<file path="config.mk">
export PLATFORM = asap7
export DESIGN_NAME = div
export DESIGN_NICKNAME = d
export VERILOG_FILES = /design/src/rtl/div.sv
export SDC_FILE = /design/constraint.sdc
export NUM_CORES = 1
export LEC_CHECK = 0
export BUFFER_PORTS_ARGS = -buffer_cell BUFx2_ASAP7_75t_R
export CAP_MARGIN = 10
export CORE_MARGIN = 1
export CORE_UTILIZATION = 60
export CORNER = TC
export DETAILED_ROUTE_END_ITERATION = 7
export PLACE_DENSITY = 0.78
export RECOVER_POWER = 50
export SYNTH_ARGS = -nofsm -noshare
export SYNTH_HDL_FRONTEND = slang
export SYNTH_SLANG_ARGS = --single-unit
</file>
<file path="constraint.sdc">
# times in ps, capacitances in fF
create_clock -name clk -period 815 [get_ports clk]
set_input_delay 81.5 -clock clk [delete_from_list [all_inputs] [get_ports clk]]
set_output_delay 81.5 -clock clk [all_outputs]
set_load 3 [all_outputs]
</file>
<file path="src/rtl/div.sv">
// Multi-cycle radix-2 restoring divider for DIV/DIVU.
// Returns {remainder, quotient}; one quotient bit per cycle.
module div #(
  parameter int WIDTH = 32
) (
  input  logic               clk,
  input  logic               rst,
  input  logic               signed_div_i,
  input  logic [WIDTH-1:0]   opdata1_i,
  input  logic [WIDTH-1:0]   opdata2_i,
  input  logic               start_i,
  input  logic               annul_i,
  output logic [2*WIDTH-1:0] result_o,
  output logic               ready_o
);

  localparam int CW = $clog2(WIDTH);
  localparam logic [CW-1:0] LAST_CNT = CW'(WIDTH - 1);

  typedef enum logic [1:0] {FREE, BY_ZERO, ON, END} state_t;

  state_t           state_q, state_d;
  logic [CW-1:0]    cnt_q;
  logic [2*WIDTH:0] w_q;
  logic [WIDTH-1:0] divisor_q;
  logic             quo_neg_q, rem_neg_q;

  logic             accept, abort;
  logic             op1_neg, op2_neg;
  logic [WIDTH-1:0] dividend_mag, divisor_mag;
  logic [2*WIDTH:0] w_shift, w_step;
  logic [WIDTH:0]   diff;
  logic [WIDTH-1:0] quo_fix, rem_fix;

  // Operand magnitudes and sign bookkeeping for the signed case
  always_comb begin
    accept       = start_i & ~annul_i;
    abort        = annul_i | ~start_i;
    op1_neg      = signed_div_i & opdata1_i[WIDTH-1];
    op2_neg      = signed_div_i & opdata2_i[WIDTH-1];
    dividend_mag = op1_neg ? (~opdata1_i + 1'b1) : opdata1_i;
    divisor_mag  = op2_neg ? (~opdata2_i + 1'b1) : opdata2_i;
  end

  // One restoring step: keep the subtraction only when it does not go negative
  always_comb begin
    w_shift = w_q << 1;
    diff    = w_shift[2*WIDTH:WIDTH] - {1'b0, divisor_q};
    if (diff[WIDTH])
      w_step = {w_shift[2*WIDTH:1], 1'b0};
    else
      w_step = {diff, w_shift[WIDTH-1:1], 1'b1};
    quo_fix = quo_neg_q ? (~w_q[WIDTH-1:0] + 1'b1) : w_q[WIDTH-1:0];
    rem_fix = rem_neg_q ? (~w_q[2*WIDTH-1:WIDTH] + 1'b1) : w_q[2*WIDTH-1:WIDTH];
  end

  always_comb begin
    state_d = state_q;
    case (state_q)
      FREE: begin
        if (accept)
          state_d = (opdata2_i == '0) ? BY_ZERO : ON;
      end
      BY_ZERO: state_d = annul_i ? FREE : END;
      ON: begin
        if (abort)
          state_d = FREE;
        else if (cnt_q == LAST_CNT)
          state_d = END;
      end
      END: begin
        if (abort)
          state_d = FREE;
      end
      default: state_d = FREE;
    endcase
  end

  always_ff @(posedge clk or negedge rst) begin
    if (!rst)
      state_q <= FREE;
    else
      state_q <= state_d;
  end

  // Datapath and registered outputs; anything but a live END holds outputs at zero
  always_ff @(posedge clk or negedge rst) begin
    if (!rst) begin
      cnt_q     <= '0;
      w_q       <= '0;
      divisor_q <= '0;
      quo_neg_q <= 1'b0;
      rem_neg_q <= 1'b0;
      result_o  <= '0;
      ready_o   <= 1'b0;
    end else begin
      case (state_q)
        FREE: begin
          result_o <= '0;
          ready_o  <= 1'b0;
          if (accept) begin
            cnt_q     <= '0;
            w_q       <= {{(WIDTH+1){1'b0}}, dividend_mag};
            divisor_q <= divisor_mag;
            quo_neg_q <= op1_neg ^ op2_neg;
            rem_neg_q <= op1_neg;
          end
        end
        BY_ZERO: begin
          w_q       <= '0;
          quo_neg_q <= 1'b0;
          rem_neg_q <= 1'b0;
          result_o  <= '0;
          ready_o   <= 1'b0;
        end
        ON: begin
          result_o <= '0;
          ready_o  <= 1'b0;
          if (!abort) begin
            w_q   <= w_step;
            cnt_q <= cnt_q + CW'(1);
          end
        end
        END: begin
          if (abort) begin
            result_o <= '0;
            ready_o  <= 1'b0;
          end else begin
            result_o <= {rem_fix, quo_fix};
            ready_o  <= 1'b1;
          end
        end
        default: begin
          result_o <= '0;
          ready_o  <= 1'b0;
        end
      endcase
    end
  end

endmodule
</file>
==> results of run 1 <==
-- layout by cell type, fill, tap and decap left out, drive strengths merged, types with 2 or more instances in the layout --
master	Yosys	layout
OA222	26	26
AO22	12	12
OA211	14	14
INV	124	131
XOR2	51	51
OA31	5	5
AO32	33	33
DFFASRHQN	170	170
OR5	3	3
AND3	62	62
OAI21	34	34
AOI211	3	3
NAND3	17	17
AND2	142	142
OR4	14	14
OR2	15	15
NOR2	7	7
AOI21	41	41
OR3	50	50
OA21	76	76
TIEHI	1	170
AND5	4	4
CKINVDC	0	5
MAJ	12	12
OAI22	2	2
AO31	5	5
OA22	4	4
AO221	7	7
AO211	3	3
BUF	76	161
NAND2	55	55
AND4	16	16
XNOR2	109	109
AO21	116	116
OA33	8	8
-- power groups by stage --
stage | registers [mW] | logic, mW | clock network (mW)
finish | 0.239 | 0.205 | 0.220
CTS | 0.237 | 0.204 | 0.221
detailed placement | 0.242 | 0.203 | 0
global placement | 0.241 | 0.201 | 0
floorplan | 0.229 | 0.184 | 0
global route | 0.240 | 0.214 | 0.228
-- worst max path at each step --
stage                 start          to  cells after the start
3_3_place_gp   opdata2_i[4]  state_q[0]                     11
4_1_cts             w_q[32]     w_q[56]                     11
6_report            w_q[32]     w_q[37]                     12
3_5_place_dp   opdata2_i[4]  state_q[0]                     11
2_1_floorplan  opdata2_i[4]  state_q[0]                     10
5_1_grt             w_q[32]     w_q[37]                     12
-- worst reg2reg max path: stages, from the launching register on --
cell         delay, ps
DFFASRHQNx1         78
INVx1               43
FAx1                37
INVx1               18
MAJx2               26
MAJx2               27
AO21x1              32
AO211x2             41
AO21x1              27
XNOR2x2            105
AND2x2              79
XNOR2x2             29
AO32x1              24
-- cells by family (layout without fill, tap and decap cells) --
family,Yosys count,in the layout
other cells,1,170
flops,170,170
xor+xnor,160,160
fa+ha+maj,13,13
simple gates,386,386
buf+inv,200,297
compound gates,391,391
-- per-layer routing --
layer	routed length (microns)	track usage (%)
M2	1383	29.62
M3	1791	23.55
M4	457	2.808
M5	97	2.559
M6	0	0
M7	0	0
-- state kept, by name, summed over array words and instances, names as in the netlist --
| register | cells |
|---|---|
| result_o | 64 |
| state_q | 2 |
| rem_neg_q | 1 |
| quo_neg_q | 1 |
| w_q | 64 |
| cnt_q | 5 |
| ready_o | 1 |
| divisor_q | 32 |
-- layout make-up --
class / count / area, sq um
Clock inverter: 12 / 2.479
Fill cell: 1615 / 95.18
Timing Repair Buffer: 141 / 10.44
Multi-Input combinational cell: 950 / 108.3
Tap cell: 128 / 3.732
Clock buffer: 20 / 3.951
Tie cell: 170 / 7.436
Sequential cell: 170 / 64.44
Inverter: 124 / 5.424
-- per-stage QoR --
stage          hold WS, ps  util [%]
2_1_floorplan        55.88         -
3_3_place_gp         57.83     66.31
3_5_place_dp         58.28     66.31
4_1_cts              19.40     68.44
5_1_grt              16.93     68.42
6_report             22.24     68.42
==> summary.txt, run 1 <==
Status
  • Status: finished, violations left
  • Failing checks: capacitance limit, slew limit

Cells and area
  • Nets: 1644
  • Antenna diodes: 0
  • Design area: 206.2 sq um
  • Area growth, synth to finish: 12.22%
  • Share of cells above drive strength 1: 40.52%
  • Final cell count without fillers: 1715

Floorplan
  • Initial core utilization: 60.97%
  • Die Span Y: 19.50 microns
  • Chip width: 19.50 microns
  • Row count: 64
  • Die Area: 380.3 sq um
  • IO Count: 134
  • Core Footprint: 301.4 sq um

Setup path
  • WP data required: 881 ps
  • Slowest cell delay on critical path: 104 ps
  • Max Fanout on Critical Path: 48
  • R2r worst-path depth: 12
  • Slowest-stage cell, CP: XNOR2x2
  • Worst reg2reg setup slack: 228 ps
  • Worst Setup End Kind: flip-flop
  • R2r endpoint: w_q[37]
  • CP cell instances: INVx1 -> FAx1 -> INVx1 -> MAJx2 -> MAJx2 -> AO21x1 -> AO211x2 -> AO21x1 -> XNOR2x2 -> AND2x2 -> XNOR2x2 -> AO32x1
  • CP Launch Type: flip-flop
  • R2R Path Start: w_q[32]
  • Crit Path Class: flip-flop to flip-flop
  • Crit path max-delay family: XOR/XNOR gates
  • CP Data Arrival Time: 652 ps
  • Crit path buf inv count: 2

Detailed routing
  • Residual DRC: 0
  • Total wire length: 3730 microns
  • Routed vias/inst: 7.750
  • DR vias: 13291
  • Final ANT Viol Nets: 0
  • Initial DRC count: 365
  • First-pass DRT Iterations: 4
  • DR WL/cell: 2.175 microns

Placed design
  • Hpwl dp: 2816 microns
  • Placed cell areas: 199.8 sq um
  • Place WS: 230.7 ps
  • GPL Wtd Cong: 0.6246
  • Port Buffers: 133
  • Dpl cells: 1683

Synthesis
  • Adder-cell share of the synthesized area: 0.9679%
  • Most frequent cell after synthesis: DFFASRHQNx1
  • Synth warnings: 1
  • Ys async rst share: 100.0%
  • Cell taking the most area after synthesis: DFFASRHQNx1
  • Share of the synthesized area in the top cell type: 35.07%
  • Synthesis-stage register bit count: 170
  • Largest family of logic cells by synthesized area: compound AO/OA/AOI/OAI gates
  • Compound-Gate Fraction of Synth Area: 24.57%
  • Simple logic cell fraction of the synthesized area: 19.44%
  • Mapped Area: 183.8 sq um
  • Cells after Synth: 1321
  • Ranking of synthesized cells by area: DFFASRHQNx1, XNOR2x2, AND2x2
  • Post-synth top cells: DFFASRHQNx1, AND2x2, INVx1
  • Netlist cell types: 38
  • Prevailing post-synth register cell: DFFASRHQNx1
  • Xor and xnor area share after synthesis: 13.96%
  • Sequential element share of the synthesized area: 35.07%
  • Mean Syn Cell Area: 0.1391 sq um

Power
  • LEAKAGE: 161.7 nW
  • Combinational share of power: 30.9%
  • Net Sw Frac: 37.20%
  • Cell-internal power: 0.4165 mW
  • Sequential power share: 36.0%
  • Power Density: 3217 nW/um^2
  • Max VDD drop: 1.470 mV
  • Clock network power share: 33.2%
  • Power Total: 0.6634 mW
  • P_sw: 0.2468 mW

GRT
  • Global route total overflow: 0
  • Global-route wire length before repair: 5959 microns
  • GRT Total Usage: 11.94%
  • Pin count of the biggest net entering global routing: 111
  • Vias in the first global route: 11899

STA
  • Slew margin rel.: -60.74%
  • Min Tclk post-route: 586.9 ps
  • Pins Over Slew Limit: 111
  • Total negative slack: 0 ps
  • Count of final setup violators: 0
  • Fmax: 1704 MHz
  • Clock Skew: 6.850 ps
  • Fin crit share: 72.02%
  • RSZ-0062 raised after global routing: no
  • Worst Setup Slack, final: 228.1 ps
  • Worst-Margin Slew: 514.4 ps
  • Hold Fails Final Rpt: 0

Clocking
  • Clk root buf: BUFx4
  • CTS clock-pin slew for the worst setup and hold paths: 19 ps
  • TritonCTS Buffers: 17
  • TritonCTS clock tree: built
  • Clock latency on the worst-skew pair: 88 ps
  • # resized after CTS: 0
  • Clk buf depth: 2
  • Number of setup buffers added after CTS: 0
  • CTS Hold Buffers Added: 0
  • Number of clock sinks: 170
  • Htree depth: 4

Run
  • Maxcap violations: 1

Hold path
  • Worst Hold Class: input pin to flip-flop
  • Hold path depth: 3
  • Hold Path End: state_q[0]
  • Worst Hold Launch: annul_i
Note: power is estimated with default switching activity, not from simulation.
==> inputs of run 2 (changes only) <==
- CORE_UTILIZATION: 60 -> 55
- PLACE_DENSITY: 0.78 -> 0.75
- clock period: 815 -> 526 ps (I/O delays scaled with it)
==> run 2 against run 1 <==
The run ends with slew limit unresolved; final cell count is 2.6% higher; global-route usage is 0.49 points lower; routed wire length is 3.9% higher; total power is 54% higher; worst hold slack worse by 19 ps; maximum frequency is 14% higher; sequential power is 54% higher; flip-flop and latch count stayed put; largest cell class unchanged.
==> summary.txt, run 2 (synthesized netlist as in run 1, its figures left out) <==
Detailed routing
  • DR WL/cell: 2.202 microns (+1.3%)
  • DR vias: 13431 (+1.1%)
  • Total wire length: 3876 microns (+3.9%)
  • Final ANT Viol Nets: 0 (unchanged)
  • Residual DRC: 0 (unchanged)
  • Routed vias/inst: 7.631 (-1.5%)
  • Initial DRC count: 428 (+17%)
  • First-pass DRT Iterations: 4 (unchanged)

Clocking
  • TritonCTS Buffers: 17 (unchanged)
  • Number of clock sinks: 170 (unchanged)
  • Clk root buf: BUFx4
  • Number of setup buffers added after CTS: 0 (unchanged)
  • Htree depth: 4 (unchanged)
  • Clock latency on the worst-skew pair: 89 ps (about the same)
  • Clk buf depth: 2 (unchanged)
  • # resized after CTS: 0 (unchanged)
  • CTS clock-pin slew for the worst setup and hold paths: 22 ps (+3 ps)
  • TritonCTS clock tree: built

Power
  • LEAKAGE: 167.3 nW (+3.5%)
  • Max VDD drop: 2.140 mV (+46%)
  • Power Density: 4869 nW/um^2 (+51%)

STA
  • Fin crit share: 97.49% (+25 points)
  • Fmax: 1950 MHz (+14%)
  • Slew margin rel.: -45.41% (+15 points)
  • RSZ-0062 raised after global routing: no
  • Pins Over Slew Limit: 122 (+9.9%)
  • Clock Skew: 7.281 ps (+0.4310 ps)
  • Worst Setup Slack, final: 13.18 ps (-214.9 ps)
  • Count of final setup violators: 0 (unchanged)
  • Worst hold margin: 3.274 ps (-18.97 ps)
  • Worst-Margin Slew: 465.3 ps (-49.06 ps)
  • Total negative slack: 0 ps (unchanged)
  • Min Tclk post-route: 512.8 ps (-74.10 ps)
  • Hold Fails Final Rpt: 0 (unchanged)

Floorplan
  • Chip width: 20.28 microns (+4.0%)
  • Row count: 67 (+4.7%)
  • IO Count: 134 (unchanged)
  • Die Span Y: 20.28 microns (+4.0%)
  • Die Area: 411.2 sq um (+8.1%)
  • Initial core utilization: 55.66% (-5.3 points)
  • Core Footprint: 330.2 sq um (+9.5%)

Cells and area
  • Final Util: 63.41% (-5.0 points)
  • Nets: 1683 (+2.4%)
  • Antenna diodes: 0 (unchanged)
  • Share of cells above drive strength 1: 41.94% (+1.4 points)
  • Design area: 209.4 sq um (+1.5%)
  • Top Registers: result_o (64), w_q (64), divisor_q (32)
  • Layout fillers: 1809 (+12%)
  • Area growth, synth to finish: 13.92%
  • Commonest non-fill, non-tap cells in the layout: DFFASRHQNx1, TIEHIx1, BUFx2, AND2x2, INVx1

Status
  • Failing checks: slew limit
  • Status: finished, violations left

Setup path
  • Worst Setup End Kind: flip-flop
  • Max Fanout on Critical Path: 23 (-52%)
  • Crit Path Class: flip-flop to flip-flop
  • CP Launch Type: flip-flop
  • WP data required: 592 ps (-288 ps)
  • CP Data Arrival Time: 579 ps (-73 ps)

Run
  • Maxcap violations: 0 (-1)

Placed design
  • Hpwl dp: 2959 microns (+5.1%)
  • Place WS: -8.189 ps (-238.9 ps)
  • Port Buffers: 133 (unchanged)
  • Placed cell areas: 203.0 sq um (+1.6%)
  • GPL Wtd Cong: 0.6001 (-3.9%)

GRT
  • Global route total overflow: 0 (unchanged)
  • Vias in the first global route: 11998 (+0.83%)
  • GRT Total Usage: 11.45% (-0.49 points)
  • Pin count of the biggest net entering global routing: 100 (-9.9%)
  • Global-route wire length before repair: 6082 microns (+2.1%)

Hold path
  • Worst Hold Class: input pin to flip-flop
[run 2: cell count changes in the layout (fill, tap and decap cells not counted), sizes merged]
cell and delta:
BUF +38, INV +1
[run 2: per-stage QoR]
step                std cells  power, mW
CTS                      1758      1.019
global route             1760      1.052
finish                   1760      1.019
detailed placement       1721     0.6975
floorplan                1490     0.6403
global placement         1721     0.6932
[run 2: worst max-delay path, cell delays in order, from the launching register on]
cell,delay (ps)
DFFASRHQNx1,69
INVx1,23
NAND2x1,15
FAx1,30
INVx1,17
MAJx2,30
MAJx2,31
AO21x1,34
AO211x2,33
AO21x1,29
XNOR2x2,73
BUFx6f,49
AO22x1,30
AO22x1,22
[run 2: worst paths after layout]
check	from	to	slack [ps]	depth (start not counted)
setup / recovery	divisor_q[0]	w_q[0]	13	13
hold / removal	opdata2_i[1]	divisor_q[1]	3	4
setup reg to reg	divisor_q[0]	w_q[0]	13	13
hold reg to reg	cnt_q[3]	cnt_q[3]	59	1
max in group asynchronous	rst	result_o[21]	155	3
min in group asynchronous	rst	divisor_q[1]	45	2
[run 2: layout make-up]
type | count | area (sq um) | share of cell area, %
clock buffer | 19 | 3.514 | 1.678
clock inverter | 13 | 2.508 | 1.198
inverter | 124 | 5.424 | 2.591
multi-input combinational | 950 | 108.3 | 51.74
sequential | 170 | 64.44 | 30.78
tap | 134 | 3.907 | 1.866
tie | 170 | 7.436 | 3.552
timing repair buffer | 180 | 13.81 | 6.595
[run 2: routing by layer]
metal / GRT usage, % / vias to the layer above / wire length, microns
M6: 0 / 0 / 0
M2: 29.33 / 7378 / 1520
M3: 21.55 / 934 / 1784
M5: 2.446 / 2 / 91
M4: 2.963 / 85 / 478
M1: - / 5032 / -
M7: 0 / - / 0
[run 2: timing repair]
item | CTS | global route
endpoints found under the hold margin | 12 | 2
hold buffers | 5 | 2
setup endpoints to repair | 0 | 0
[run 2: power by group]
part	total, mW	switching [mW]	internal [mW]
combinational	0.326	0.152	0.174
clock	0.325	0.170	0.155
sequential	0.368	0.0642	0.304
